## src/rtl/sqrt_ctrl_pkg.sv

```systemverilog
// Shared types and default constants for the square-root step controller.
// The optional cycle counter in sqrt_ctrl is enabled by defining SQRT_CTRL_CYCLE_CNT_EN.
package sqrt_ctrl_pkg;

    // Default datapath latency and step limits
    localparam int unsigned DEF_LAT        = 3;
    localparam int unsigned DEF_MAX_COARSE = 32;
    localparam int unsigned DEF_MAX_FINE   = 8;

    // Controller states
    typedef enum logic [2:0] {
        StIdle,
        StLoad,
        StCIssue,
        StCWait,
        StFIssue,
        StFWait,
        StDone,
        StErr
    } state_e;

    // Width able to hold every value 0..limit
    function automatic int unsigned cnt_width(input int unsigned limit);
        return (limit < 1) ? 1 : $clog2(limit + 1);
    endfunction

endpackage

```

## src/rtl/sqrt_step_counter.sv

```systemverilog
// Saturating step counter: clears on request, counts issued steps and flags when the
// configured limit has been reached. It never wraps.
module sqrt_step_counter
    import sqrt_ctrl_pkg::*;
#(
    parameter int unsigned LIMIT = DEF_MAX_FINE
) (
    input  logic clk,
    input  logic rst,
    input  logic clr,
    input  logic inc,
    output logic at_limit
);

    localparam int unsigned W = cnt_width(LIMIT);

    logic [W-1:0] cnt_q;
    logic [W-1:0] cnt_d;

    assign at_limit = (cnt_q == W'(LIMIT));

    // Next count: clear wins, increment stops at the limit
    always_comb begin
        cnt_d = cnt_q;
        if (clr) begin
            cnt_d = '0;
        end else if (inc && !at_limit) begin
            cnt_d = cnt_q + W'(1);
        end
    end

    // Count register
    always_ff @(posedge clk or posedge rst) begin
        if (rst) begin
            cnt_q <= '0;
        end else begin
            cnt_q <= cnt_d;
        end
    end

endmodule

```

## src/rtl/sqrt_ctrl.sv

```systemverilog
// Control FSM for an iterative square-root datapath. A computation loads the input, then
// issues coarse (+8) steps until the datapath reports overshoot (N_i), then fine (+1) steps
// until overshoot again. Each step is one issue cycle plus LAT wait cycles; N_i is only
// looked at on the final wait cycle. Running out of steps ends in ERR.
// Optional feature: define SQRT_CTRL_CYCLE_CNT_EN to add the 8-bit cycles_o busy-cycle count.
module sqrt_ctrl
    import sqrt_ctrl_pkg::*;
#(
    parameter int unsigned LAT        = DEF_LAT,
    parameter int unsigned MAX_COARSE = DEF_MAX_COARSE,
    parameter int unsigned MAX_FINE   = DEF_MAX_FINE
) (
    input  logic       clk,
    input  logic       rst,
    input  logic       start_i,
    input  logic       ack_i,
    input  logic       N_i,
    output logic       wr_input_o,
    output logic       en_pipe_o,
    output logic       mux_root_o,
    output logic       ready_o,
    output logic       busy_o,
    output logic       done_o,
    output logic       err_o
`ifdef SQRT_CTRL_CYCLE_CNT_EN
    ,
    output logic [7:0] cycles_o
`endif
);

    localparam int unsigned WAIT_W = (LAT > 1) ? $clog2(LAT) : 1;

    state_e state_q;
    state_e state_d;

    logic [WAIT_W-1:0] wait_q;
    logic [WAIT_W-1:0] wait_d;
    logic              last_wait;

    logic cnt_clr;
    logic coarse_inc;
    logic fine_inc;
    logic coarse_at_limit;
    logic fine_at_limit;

    assign last_wait  = (wait_q == WAIT_W'(LAT - 1));
    assign cnt_clr    = (state_q == StLoad);
    assign coarse_inc = (state_q == StCIssue);
    assign fine_inc   = (state_q == StFIssue);

    sqrt_step_counter #(
        .LIMIT (MAX_COARSE)
    ) u_coarse_cnt (
        .clk      (clk),
        .rst      (rst),
        .clr      (cnt_clr),
        .inc      (coarse_inc),
        .at_limit (coarse_at_limit)
    );

    sqrt_step_counter #(
        .LIMIT (MAX_FINE)
    ) u_fine_cnt (
        .clk      (clk),
        .rst      (rst),
        .clr      (cnt_clr),
        .inc      (fine_inc),
        .at_limit (fine_at_limit)
    );

    // Next-state logic and wait-cycle counter control
    always_comb begin
        state_d = state_q;
        wait_d  = wait_q;
        unique case (state_q)
            StIdle: begin
                if (start_i) begin
                    state_d = StLoad;
                end
            end
            StLoad: begin
                state_d = StCIssue;
            end
            StCIssue: begin
                wait_d  = '0;
                state_d = StCWait;
            end
            StCWait: begin
                if (last_wait) begin
                    if (N_i) begin
                        state_d = StFIssue;
                    end else if (coarse_at_limit) begin
                        state_d = StErr;
                    end else begin
                        state_d = StCIssue;
                    end
                end else begin
                    wait_d = wait_q + WAIT_W'(1);
                end
            end
            StFIssue: begin
                wait_d  = '0;
                state_d = StFWait;
            end
            StFWait: begin
                if (last_wait) begin
                    if (N_i) begin
                        state_d = StDone;
                    end else if (fine_at_limit) begin
                        state_d = StErr;
                    end else begin
                        state_d = StFIssue;
                    end
                end else begin
                    wait_d = wait_q + WAIT_W'(1);
                end
            end
            StDone, StErr: begin
                // Result is held until acknowledged; ack with start chains straight into LOAD
                if (ack_i) begin
                    state_d = start_i ? StLoad : StIdle;
                end
            end
            default: begin
                state_d = StIdle;
            end
        endcase
    end

    // State and wait-counter registers
    always_ff @(posedge clk or posedge rst) begin
        if (rst) begin
            state_q <= StIdle;
            wait_q  <= '0;
        end else begin
            state_q <= state_d;
            wait_q  <= wait_d;
        end
    end

    // Outputs decoded purely from the registered state
    always_comb begin
        wr_input_o = 1'b0;
        en_pipe_o  = 1'b0;
        mux_root_o = 1'b0;
        ready_o    = 1'b0;
        busy_o     = 1'b0;
        done_o     = 1'b0;
        err_o      = 1'b0;
        unique case (state_q)
            StIdle: begin
            end
            StLoad: begin
                wr_input_o = 1'b1;
                busy_o     = 1'b1;
            end
            StCIssue: begin
                en_pipe_o  = 1'b1;
                mux_root_o = 1'b1;
                busy_o     = 1'b1;
            end
            StCWait: begin
                mux_root_o = 1'b1;
                busy_o     = 1'b1;
            end
            StFIssue: begin
                en_pipe_o = 1'b1;
                busy_o    = 1'b1;
            end
            StFWait: begin
                busy_o = 1'b1;
            end
            StDone: begin
                ready_o = 1'b1;
                done_o  = 1'b1;
            end
            StErr: begin
                done_o = 1'b1;
                err_o  = 1'b1;
            end
            default: begin
            end
        endcase
    end

`ifdef SQRT_CTRL_CYCLE_CNT_EN
    logic [7:0] cyc_q;
    logic [7:0] cyc_d;

    assign cycles_o = cyc_q;

    // LOAD restarts the count at one (itself); later busy cycles add one, saturating
    always_comb begin
        cyc_d = cyc_q;
        if (state_q == StLoad) begin
            cyc_d = 8'd1;
        end else if (busy_o && (cyc_q != 8'hFF)) begin
            cyc_d = cyc_q + 8'd1;
        end
    end

    // Cycle-count register
    always_ff @(posedge clk or posedge rst) begin
        if (rst) begin
            cyc_q <= '0;
        end else begin
            cyc_q <= cyc_d;
        end
    end
`endif

endmodule

```

## config.mk

```make
export PLATFORM = asap7
export DESIGN_NAME = sqrt_ctrl
export DESIGN_NICKNAME = d
export VERILOG_FILES = /design/src/rtl/sqrt_ctrl_pkg.sv /design/src/rtl/sqrt_step_counter.sv /design/src/rtl/sqrt_ctrl.sv
export SDC_FILE = /design/constraint.sdc
export NUM_CORES = 1
export LEC_CHECK = 0
export ABC_AREA = 1
export ABC_CLOCK_PERIOD_IN_PS = 316
export BUFFER_PORTS_ARGS = -buffer_cell BUFx4_ASAP7_75t_R
export CORE_MARGIN = 0.75
export CORE_UTILIZATION = 58
export CORNER = BC
export DETAILED_ROUTE_END_ITERATION = 8
export GPL_TIMING_DRIVEN = 0
export PLACE_DENSITY_LB_ADDON = 0.08
export REMOVE_ABC_BUFFERS = 1
export SYNTH_ARGS = -nofsm -noshare
export SYNTH_HDL_FRONTEND = slang
export SYNTH_SLANG_ARGS = --single-unit
```

## constraint.sdc

```tcl
# times in ps, capacitances in fF
create_clock -name clk -period 316 [get_ports clk]
set_input_delay 0 -clock clk [delete_from_list [all_inputs] [get_ports clk]]
set_output_delay 0 -clock clk [all_outputs]
set_load 5 [all_outputs]
```

==> results.md, run 1 <==
- Pint: 242.9 uW
- Die Y: 7.179 um
- Leakage power total: 0.01096 uW
- Cells after synthesis: 142
- Crit Path Max Fanout: 8
- Latest clock arrival within the worst-skew pair: 31 ps
- Share of final-layout standard cells stronger than drive strength 1: 27.81%
- Portion of the clock cycle consumed by the worst path in the final layout: 67.73%
- Post-Syn Area: 18.71 sq um
- Post-CTS clock slew at the launch and capture registers of the worst setup and hold paths: 19 ps
- Die footprint: 51.54 sq um
- Area after detailed placement: 20.70 sq um
- Wire length on M3: 136 um
- Setup slack, reg-to-reg: 104 ps
- Number of max-cap violations: 0
- Pwr/cell area: 25240 nW/um^2
- Hold Crit Start: ack_i
- CP required: 316 ps
- Startpoint-to-endpoint class of the critical path: reg2out
- Number of distinct library cells after synthesis: 24
- First-pass iteration count of the detailed router: 2
- Initial Util: 61.09%
- Largest stage delay on the critical path: 85 ps
- Total of cells resized after clock tree synthesis: 0
- Sequential fraction of design power: 26.2%
- Post-synthesis sequential area ratio: 30.40%
- Number of buffers added by the clock tree synthesis step: 3
- Routed vias: 1156
- Area grow syn2layout: 13.02%
- Start of the worst register-to-register path: state_q[2]
- Post-route total power: 533.6 uW
- Switching share of total power: 54.48%
- Largest family of logic cells by synthesized area: simple AND/OR/NAND/NOR gates
- CTS H-tree depth: 1
- HPWL Detailed: 215.5 um
- CTS tree: done
- Sort of element at the end of the critical path: output port
- Peak ir drop on the vdd network: 0.01105 V
- Final design area excluding fillers: 21.14 sq um
- Cell taking the most area after synthesis: DFFASRHQNx1_ASAP7_75t_R
- Post-synthesis compound-gate area fraction: 16.91%
- Pin count of the biggest net entering global routing: 16
- Launching element type of the critical path: flop
- Weighted congestion reported at the end of routability-driven placement: 0.5144
- Hold worst-path end: state_q[0]
- Unrepaired setup endpoints after global routing: false
- Layout Skew: 2.150 ps
- Chain of cells forming the critical path: NAND2x2 -> NOR2x2 -> BUFx4
- Global-route wire length before repair: 464 um
- Hold_ws: 0.7661 ps
- Amount of wire on M4 after detailed routing: 13 um
- Worst reg2reg path depth: 5
- Worst reg2reg path endpoint: u_coarse_cnt.cnt_q[5]
- Maximum frequency from static timing analysis: 4672 MHz
- Logic pwr share: 66.5%
- Total core area: 30.62 sq um
- Cell Count Post-Placement: 203
- Diode insertion count for antenna repair: 0
- Antenna-violating nets left: 0
- Final number of max-transition violations: 0
- Remaining routing DRC violations: 0
- Tightest Pin Transition: 108.6 ps
- Post-CTS setup buffer count: 0
- Total negative slack: 0 ps
- Fraction of power consumed by the clock network: 7.3%
- Synth top area cells: DFFASRHQNx1_ASAP7_75t_R, NOR2x1_ASAP7_75t_R, OAI21x1_ASAP7_75t_R
- Post-synthesis share of cell area spent on full adders, half adders and majority gates: 0%
- I/O pin cnt: 12
- Vias per inst: 5.531
- Xor and xnor fraction of the mapped netlist area: 1.793%
- Number of global-route vias before repair: 1102
- Final cell count without fillers: 209
- Power dissipated by switching net loads: 290.7 uW
- Number of stages on the worst hold path: 4
- Result of the run: complete, no violations
- Layout net count: 175
- All-Layer GR Usage: 7.158%
- M2 WL: 107 um
- Clk buf depth: 2
- Chip Width: 7.179 um
- Arrival time at the worst endpoint: 214 ps
- Clock period minus final worst setup slack: 214.0 ps
- DRT iter0 DRCs: 24
- Synth warnings: 1
- Clock Sink Count: 15
- Worst slew slack as a fraction of its limit: 66.06%
- Port Buffer Count: 11
- Hold violation count in the final report: 0
- Wire per inst: 1.258 um
- Number of rows created at floorplan: 20
- Basic-gate share of the synthesized area counting and, or, nand and nor cells: 38.74%
- Average size of a mapped cell: 0.1317 sq um
- Portion of synthesized cell area occupied by the leading cell type: 30.40%
- Slowest cell on crit path: DFFASRHQNx1_ASAP7_75t_R
- Final setup vio count: 0
- Cell at the root of the clock tree: BUFx2_ASAP7_75t_R
- Worst hold-check path type: in2reg
- Count of state elements after synthesis: 15
- WL final: 263 um
- Hold_buf cts: 2
- Global route total overflow: 0
==> Yosys cell counts (all sizes together) <==
master / number
XOR2: 2
AND3: 4
AO21: 3
DFFASRHQN: 15
NOR2: 33
NOR3: 2
AND2: 6
NAND3: 2
OA21: 1
BUF: 4
OAI21: 13
NAND2: 20
INV: 24
AOI21: 11
TIEHI: 1
AND4: 1
==> flip-flops by register name (all words and copies together) (netlist names) <==
signal	flops
u_fine_cnt.cnt_q	4
state_q	3
u_coarse_cnt.cnt_q	6
wait_q	2
==> stage by stage <==
stage | worst slack [ps] | utilization (%)
floorplan | 116.5 | -
global placement | 111.2 | 67.62
detailed placement | 108.4 | 67.62
CTS | 103.2 | 69.05
global route | 96.28 | 69.05
finish | 102.0 | 69.05
==> worst max-delay path: cells and delay by family, from the launching register on <==
family	cells	cell delay, ps
buffers and inverters	1	33
and+or+nand+nor	2	58
DFF	1	85
==> final cells by class <==
type	instances	area (sq um)
sequential	15	5.686
multi-input combinational	98	10.75
tap	40	1.166
inverter	24	1.327
clock buffer	4	0.2916
timing repair buffer	13	1.268
fill	175	9.477
tie	15	0.6561
==> cells by family (layout without fill, tap and decap cells) <==
kind of cell,count (synthesis),count (layout)
AND/OR/NAND/NOR,68,68
AO/OA/AOI/OAI,28,28
buffers and inverters,28,41
flip-flops,15,15
XOR/XNOR,2,2
other,1,15
==> power groups by stage <==
stage | clock [uW] | combinational, uW | sequential (uW)
after floorplan | 0 | 305 | 138
after CTS | 39.5 | 356 | 140
after global routing | 41.0 | 372 | 142
final | 38.9 | 355 | 140
after detailed placement | 0 | 355 | 142
after global placement | 0 | 351 | 141
==> routing by layer <==
| layer | vias to the layer above | global-route usage [%] | part of all wire, % |
|---|---|---|---|
| M1 | 471 | - | - |
| M2 | 645 | 16.09 | 41 |
| M3 | 29 | 14.80 | 52 |
| M4 | 11 | 2.640 | 4.9 |
| M5 | 0 | 1.451 | 1.9 |
| M6 | 0 | 0 | 0 |
| M7 | - | 0 | 0 |
==> worst max-delay path by stage <==
stage | end | cells past startpoint | slack [ps] | startpoint
after floorplan | u_coarse_cnt.cnt_q[5] | 5 | 116 | state_q[2]
after global placement | wait_q[1] | 7 | 111 | state_q[1]
after detailed placement | u_coarse_cnt.cnt_q[5] | 5 | 108 | state_q[2]
after CTS | wr_input_o | 3 | 103 | state_q[2]
after global routing | wr_input_o | 3 | 96 | state_q[2]
final | wr_input_o | 3 | 102 | state_q[2]
==> cells in the final DEF, fill, tap and decap left out <==
master,n
AND2x2_ASAP7_75t_R,6
AND3x1_ASAP7_75t_R,2
AND3x4_ASAP7_75t_R,2
AND4x1_ASAP7_75t_R,1
AO21x1_ASAP7_75t_R,3
AOI21x1_ASAP7_75t_R,11
BUFx2_ASAP7_75t_R,6
BUFx4_ASAP7_75t_R,11
DFFASRHQNx1_ASAP7_75t_R,15
INVx1_ASAP7_75t_R,17
INVx2_ASAP7_75t_R,3
INVx4_ASAP7_75t_R,2
INVx6_ASAP7_75t_R,2
NAND2x1_ASAP7_75t_R,14
NAND2x2_ASAP7_75t_R,6
NAND3x1_ASAP7_75t_R,2
NOR2x1_ASAP7_75t_R,26
NOR2x2_ASAP7_75t_R,7
NOR3x1_ASAP7_75t_R,2
OA21x2_ASAP7_75t_R,1
OAI21x1_ASAP7_75t_R,13
TIEHIx1_ASAP7_75t_R,15
XOR2x1_ASAP7_75t_R,1
XOR2x2_ASAP7_75t_R,1
(Power assumes the default switching activity.)
==> run 2: changes to the inputs <==
--- a/config.mk
+++ b/config.mk
@@ -6,7 +6,7 @@
 export NUM_CORES = 1
 export LEC_CHECK = 0
 export ABC_AREA = 1
-export ABC_CLOCK_PERIOD_IN_PS = 316
+export ABC_CLOCK_PERIOD_IN_PS = 210
 export BUFFER_PORTS_ARGS = -buffer_cell BUFx4_ASAP7_75t_R
 export CORE_MARGIN = 0.75
 export CORE_UTILIZATION = 58
==> constraint.sdc (replaced) <==
# times in ps, capacitances in fF
create_clock -name clk -period 210 [get_ports clk]
set_input_delay 0 -clock clk [delete_from_list [all_inputs] [get_ports clk]]
set_output_delay 0 -clock clk [all_outputs]
set_load 5 [all_outputs]
==> results.md, run 2 (synthesis results as in run 1) <==
- Portion of the clock cycle consumed by the worst path in the final layout: 90.19%
- Worst reg2reg path depth: 7 (+2)
- Layout net count: 181 (+3.4%)
- Worst slew slack as a fraction of its limit: 72.04% (+6.0 points)
- Area after detailed placement: 20.70 sq um (unchanged)
- Crit Path Max Fanout: 9 (+1)
- Post-route setup slack: 20.60 ps (-81.35 ps)
- Weighted congestion reported at the end of routability-driven placement: 0.5144 (unchanged)
- Result of the run: complete, no violations
- Cell at the root of the clock tree: BUFx2_ASAP7_75t_R
- Global route total overflow: 0 (unchanged)
- Maximum frequency from static timing analysis: 5280 MHz
- Pint: 391.8 uW (+61%)
- Number of buffers added by the clock tree synthesis step: 3 (unchanged)
- Total of cells resized after clock tree synthesis: 0 (unchanged)
- Clock period minus final worst setup slack: 189.4 ps
- Hold violation count in the final report: 0 (unchanged)
- Antenna-violating nets left: 0 (unchanged)
- Routed vias: 1182 (+2.2%)
- Wire per inst: 1.247 um (-0.94%)
- CP required: 230 ps (-86 ps)
- WL final: 268 um (+1.9%)
- I/O pin cnt: 12 (unchanged)
- Logic pwr share: 72.4% (+5.9 points)
- Unrepaired setup endpoints after global routing: false
- Post-route total power: 837.9 uW (+57%)
- Power dissipated by switching net loads: 446.2 uW (+53%)
- Start of the worst register-to-register path: state_q[0]
- Number of rows created at floorplan: 20 (unchanged)
- Commonest non-fill, non-tap cells in the layout: NOR2x1_ASAP7_75t_R, INVx1_ASAP7_75t_R, DFFASRHQNx1_ASAP7_75t_R, TIEHIx1_ASAP7_75t_R, NAND2x1_ASAP7_75t_R
- Final cell count without fillers: 215 (+2.9%)
- Pwr/cell area: 38390 nW/um^2 (+52%)
- Clock Sink Count: 15 (unchanged)
- Total core area: 30.62 sq um (unchanged)
- Global-route wire length before repair: 472 um (+1.7%)
- DRT iter0 DRCs: 12 (-50%)
- CTS H-tree depth: 1 (unchanged)
- Peak ir drop on the vdd network: 0.02006 V (+82%)
- Total negative slack: 0 ps (unchanged)
- Die footprint: 51.54 sq um (unchanged)
- Remaining routing DRC violations: 0 (unchanged)
- Diode insertion count for antenna repair: 0 (unchanged)
- Startpoint-to-endpoint class of the critical path: reg2reg
- Switching share of total power: 53.24% (-1.2 points)
- Largest registers: u_coarse_cnt.cnt_q x6, u_fine_cnt.cnt_q x4, state_q x3
- Setup slack, reg-to-reg: 21 ps (-84 ps)
- Number of global-route vias before repair: 1123 (+1.9%)
- Fraction of power consumed by the clock network: 7.0% (-0.3 points)
- Port Buffer Count: 11 (unchanged)
- HPWL Detailed: 215.5 um (unchanged)
- Layout Skew: 2.127 ps (-0.02242 ps)
- Latest clock arrival within the worst-skew pair: 31 ps (about the same)
- Most flops, register: u_coarse_cnt.cnt_q
- Leakage power total: 0.01160 uW (+5.8%)
- CTS tree: done
- Fill cells: 166 (-5.1%)
- Area grow syn2layout: 16.68%
- Clk buf depth: 2 (unchanged)
- Worst hold-check path type: in2async
- Number of max-cap violations: 0 (unchanged)
- Worst reg2reg path endpoint: state_q[0]
- Sequential Area: 5.686 sq um (unchanged)
- Die Y: 7.179 um (unchanged)
- All-Layer GR Usage: 7.304% (+0.15 points)
- Chip Width: 7.179 um (unchanged)
- Post-CTS clock slew at the launch and capture registers of the worst setup and hold paths: 19 ps (about the same)
- Worst slack after detailed placement: 2.436 ps (-106.0 ps)
- Tightest Pin Transition: 89.48 ps (-19.12 ps)
- First-pass iteration count of the detailed router: 2 (unchanged)
- Share of final-layout standard cells stronger than drive strength 1: 30.29% (+2.5 points)
- Max reg flops: 6 (unchanged)
- Multi-input gate area: 10.75 sq um (unchanged)
- Sequential fraction of design power: 20.6% (-5.6 points)
- Most common library cell in the layout ignoring fill and taps: NOR2x1_ASAP7_75t_R
- Final design area excluding fillers: 21.83 sq um (+3.2%)
- Final setup vio count: 0 (unchanged)
- Vias per inst: 5.498 (-0.60%)
- Arrival time at the worst endpoint: 210 ps (-4 ps)
- Pin count of the biggest net entering global routing: 16 (unchanged)
- Launching element type of the critical path: flop
- Initial Util: 61.09% (unchanged)
- Cell Count Post-Placement: 203 (unchanged)
- Sort of element at the end of the critical path: flop
- Final number of max-transition violations: 0 (unchanged)
==> run 2: layer usage <==
metal	routed length, um	GRT usage (%)	vias up
M2	103	15.86	653
M6	0	0	0
M7	0	0	-
M4	15	2.640	11
M1	-	-	483
M3	142	15.50	35
M5	6	1.621	0
==> run 2: through the flow <==
step,hold WS (ps),util [%]
floorplan,5.521,-
global placement,27.60,67.62
detailed placement,27.71,67.62
CTS,3.664,70.52
global route,4.505,71.29
finish,3.027,71.29
==> run 2: worst max-delay path by stage <==
stage | startpoint | endpoint
3_3_place_gp | state_q[1] | wait_q[1]
5_1_grt | state_q[0] | state_q[0]
4_1_cts | state_q[1] | wr_input_o
2_1_floorplan | state_q[2] | u_coarse_cnt.cnt_q[5]
3_5_place_dp | state_q[2] | u_coarse_cnt.cnt_q[5]
6_report | state_q[0] | state_q[0]
==> run 2: area by class of cell <==
type | count | area share [%]
Clock buffer | 4 | 1.336
Tie cell | 15 | 3.006
Sequential cell | 15 | 26.05
Multi-Input combinational cell | 98 | 49.23
Tap cell | 40 | 5.344
Inverter | 24 | 6.079
Timing Repair Buffer | 19 | 8.951
==> run 2: critical path: stages (launching register included) <==
cell	delay, ps
DFFASRHQNx1_ASAP7_75t_R	69
INVx4_ASAP7_75t_R	26
NOR2x1_ASAP7_75t_R	20
AOI21x1_ASAP7_75t_R	18
INVx2_ASAP7_75t_R	12
NOR2x2_ASAP7_75t_R	11
INVx2_ASAP7_75t_R	8
OAI21x1_ASAP7_75t_R	9
==> run 2: timing repair <==
item                                    4_1_cts  5_1_grt
hold buffers                                  3        0
hold endpoints to repair                     16        0
setup buffers                                 3        2
pin swaps                                     0        0
endpoints found under the setup margin        2        7
==> run 2: power by group through the flow <==
stage / Sequential (uW) / Combinational [uW] / Clock [uW]
2_1_floorplan: 207 / 459 / 0
3_3_place_gp: 213 / 528 / 0
3_5_place_dp: 214 / 534 / 0
4_1_cts: 191 / 580 / 59.4
5_1_grt: 175 / 633 / 61.5
6_report: 173 / 607 / 58.7
==> run 3: changes to the inputs <==
--- a/config.mk
+++ b/config.mk
@@ -15,6 +15,7 @@
 export GPL_TIMING_DRIVEN = 0
 export PLACE_DENSITY_LB_ADDON = 0.08
 export REMOVE_ABC_BUFFERS = 1
+export SETUP_SLACK_MARGIN = 30.0
 export SYNTH_ARGS = -nofsm -noshare
 export SYNTH_HDL_FRONTEND = slang
 export SYNTH_SLANG_ARGS = --single-unit
==> results.md, run 3 (synthesis results as in run 1) <==
- Number of global-route vias before repair: 1141 (+1.6%)
- Largest stage delay on the critical path: 44 ps (-25 ps)
- Tightest Pin Transition: 89.29 ps (-0.1880 ps)
- Sort of element at the end of the critical path: flop
- Latest clock arrival within the worst-skew pair: 32 ps (about the same)
- Diode insertion count for antenna repair: 0 (unchanged)
- CTS tree: done
- Leakage power total: 0.01173 uW (+1.2%)
- HPWL Detailed: 215.5 um (unchanged)
- First-pass iteration count of the detailed router: 2 (unchanged)
- Unrepaired setup endpoints after global routing: false
- Clk buf depth: 2 (unchanged)
- Chip Width: 7.179 um (unchanged)
- Launching element type of the critical path: flop
- Port Buffer Count: 11 (unchanged)
- I/O pin cnt: 12 (unchanged)
- Most frequent cell on the critical path: NAND2x2_ASAP7_75t_R
- Total negative slack: 0 ps (unchanged)
- Number of rows created at floorplan: 20 (unchanged)
- Slowest cell on crit path: DFFASRHQNx1_ASAP7_75t_R
- Maximum frequency from static timing analysis: 5696 MHz (+7.9%)
- Portion of the clock cycle consumed by the worst path in the final layout: 83.60% (-6.6 points)
- Die Y: 7.179 um (unchanged)
- Post-route setup slack: 34.43 ps (+13.83 ps)
- Crit Path Max Fanout: 7 (-2)
- Clock period minus final worst setup slack: 175.6 ps (-13.83 ps)
- Total core area: 30.62 sq um (unchanged)
- Wire per inst: 1.255 um (+0.65%)
- Commonest non-fill, non-tap cells in the layout: NOR2x1_ASAP7_75t_R, INVx1_ASAP7_75t_R, DFFASRHQNx1_ASAP7_75t_R, TIEHIx1_ASAP7_75t_R, NAND2x1_ASAP7_75t_R
- Final number of max-transition violations: 0 (unchanged)
- Final cell count without fillers: 216 (+0.47%)
- Most common library cell in the layout ignoring fill and taps: NOR2x1_ASAP7_75t_R
- Largest registers: u_coarse_cnt.cnt_q x6, u_fine_cnt.cnt_q x4, state_q x3
- Routed vias: 1194 (+1.0%)
- Die footprint: 51.54 sq um (unchanged)
- Share of final-layout standard cells stronger than drive strength 1: 30.68% (+0.40 points)
- Post-CTS clock slew at the launch and capture registers of the worst setup and hold paths: 19 ps (about the same)
- Result of the run: complete, no violations
- Buf+Inv Stages, Crit Path: 2 (-1)
- Startpoint-to-endpoint class of the critical path: reg2reg
- Global route total overflow: 0 (unchanged)
- CTS H-tree depth: 1 (unchanged)
- Worst slack after detailed placement: 2.436 ps (unchanged)
- Worst hold-check path type: in2async
- CP required: 229 ps (-2 ps)
- Kind of cell with the highest combined delay on the critical path: simple AND/OR/NAND/NOR gates
- Pin count of the biggest net entering global routing: 16 (unchanged)
- Number of max-cap violations: 0 (unchanged)
- Area grow syn2layout: 17.46%
- DRT iter0 DRCs: 15 (+3)
- Antenna-violating nets left: 0 (unchanged)
- Most flops, register: u_coarse_cnt.cnt_q
- Weighted congestion reported at the end of routability-driven placement: 0.5144 (unchanged)
- Hold violation count in the final report: 0 (unchanged)
- Number of buffers added by the clock tree synthesis step: 3 (unchanged)
- Clock Sink Count: 15 (unchanged)
- Pwr/cell area: 38630 nW/um^2 (+0.61%)
- Cell at the root of the clock tree: BUFx2_ASAP7_75t_R
- WL final: 271 um (+1.1%)
- Final setup vio count: 0 (unchanged)
- Layout Skew: 2.222 ps (+0.09503 ps)
- Initial Util: 61.09% (unchanged)
- All-Layer GR Usage: 7.392% (+0.087 points)
- Worst slew slack as a fraction of its limit: 72.10% (about the same)
- Chain of cells forming the critical path: BUFx6f -> INVx6 -> NOR2x2 -> NAND2x2 -> AOI21x1 -> NOR2x1 -> NAND2x1 -> NAND2x2
- Global-route wire length before repair: 479 um (+1.5%)
- Arrival time at the worst endpoint: 194 ps (-15 ps)
- Layout net count: 182 (+0.55%)
- Cell Count Post-Placement: 203 (unchanged)
- Max reg flops: 6 (unchanged)
- Peak ir drop on the vdd network: 0.01857 V (-7.4%)
- Remaining routing DRC violations: 0 (unchanged)
- Vias per inst: 5.528 (+0.55%)
==> run 3: timing repair <==
action,in CTS,in global routing
hold endpoints to repair,16,0
endpoints found under the setup margin,21,0
setup buffers,6,0
gates resized for setup,0,0
hold buffers,3,0
==> run 3: power by group <==
part           internal, uW  switching, uW  total, uW
sequential              136           29.5        165
clock                  25.4           33.5       58.8
combinational           238            386        624
total                   400            449        849
==> run 3: final timing paths <==
kind                            startpoint               endpoint  slack (ps)  cells past startpoint
worst max-delay path            state_q[1]              wait_q[1]          34                      8
max in group asynchronous              rst  u_coarse_cnt.cnt_q[0]         191                      3
worst max register to register  state_q[1]              wait_q[1]          34                      8
worst min-delay path                   rst  u_coarse_cnt.cnt_q[5]           3                      3
worst min register to register   wait_q[0]              wait_q[0]          51                      2
min in group clk                     ack_i             state_q[0]          10                      5
==> run 3: worst min-delay path, cell delays in order <==
cell	delay (ps)
BUFx2_ASAP7_75t_R	10
BUFx4_ASAP7_75t_R	17
INVx1_ASAP7_75t_R	36
==> run 3: area by class of cell <==
cell class	count	area [sq um]
multi-input combinational	98	10.75
fill	164	8.646
sequential	15	5.686
timing repair buffer	20	2.100
inverter	24	1.327
tap	40	1.166
tie	15	0.6561
clock buffer	4	0.2916
==> run 3: through the flow <==
step / hold slack (ps) / util [%] / cell area (sq um) / power, uW
2_1_floorplan: 5.521 / - / 18.41 / 666.6
3_3_place_gp: 27.60 / 67.62 / 20.70 / 741.0
3_5_place_dp: 27.71 / 67.62 / 20.70 / 747.7
4_1_cts: 3.664 / 71.76 / 21.97 / 851.0
5_1_grt: 4.505 / 71.76 / 21.97 / 881.0
6_report: 2.846 / 71.76 / 21.97 / 848.7
==> run 3: layer usage <==
layer | global-route usage [%] | vias up | routed length (um) | share of wire [%]
M7 | 0 | - | 0 | 0
M6 | 0 | 0 | 0 | 0
M5 | 1.621 | 0 | 6 | 2.2
M4 | 2.640 | 11 | 13 | 4.8
M3 | 15.75 | 33 | 145 | 54
M2 | 16.02 | 665 | 106 | 39
M1 | - | 485 | - | -
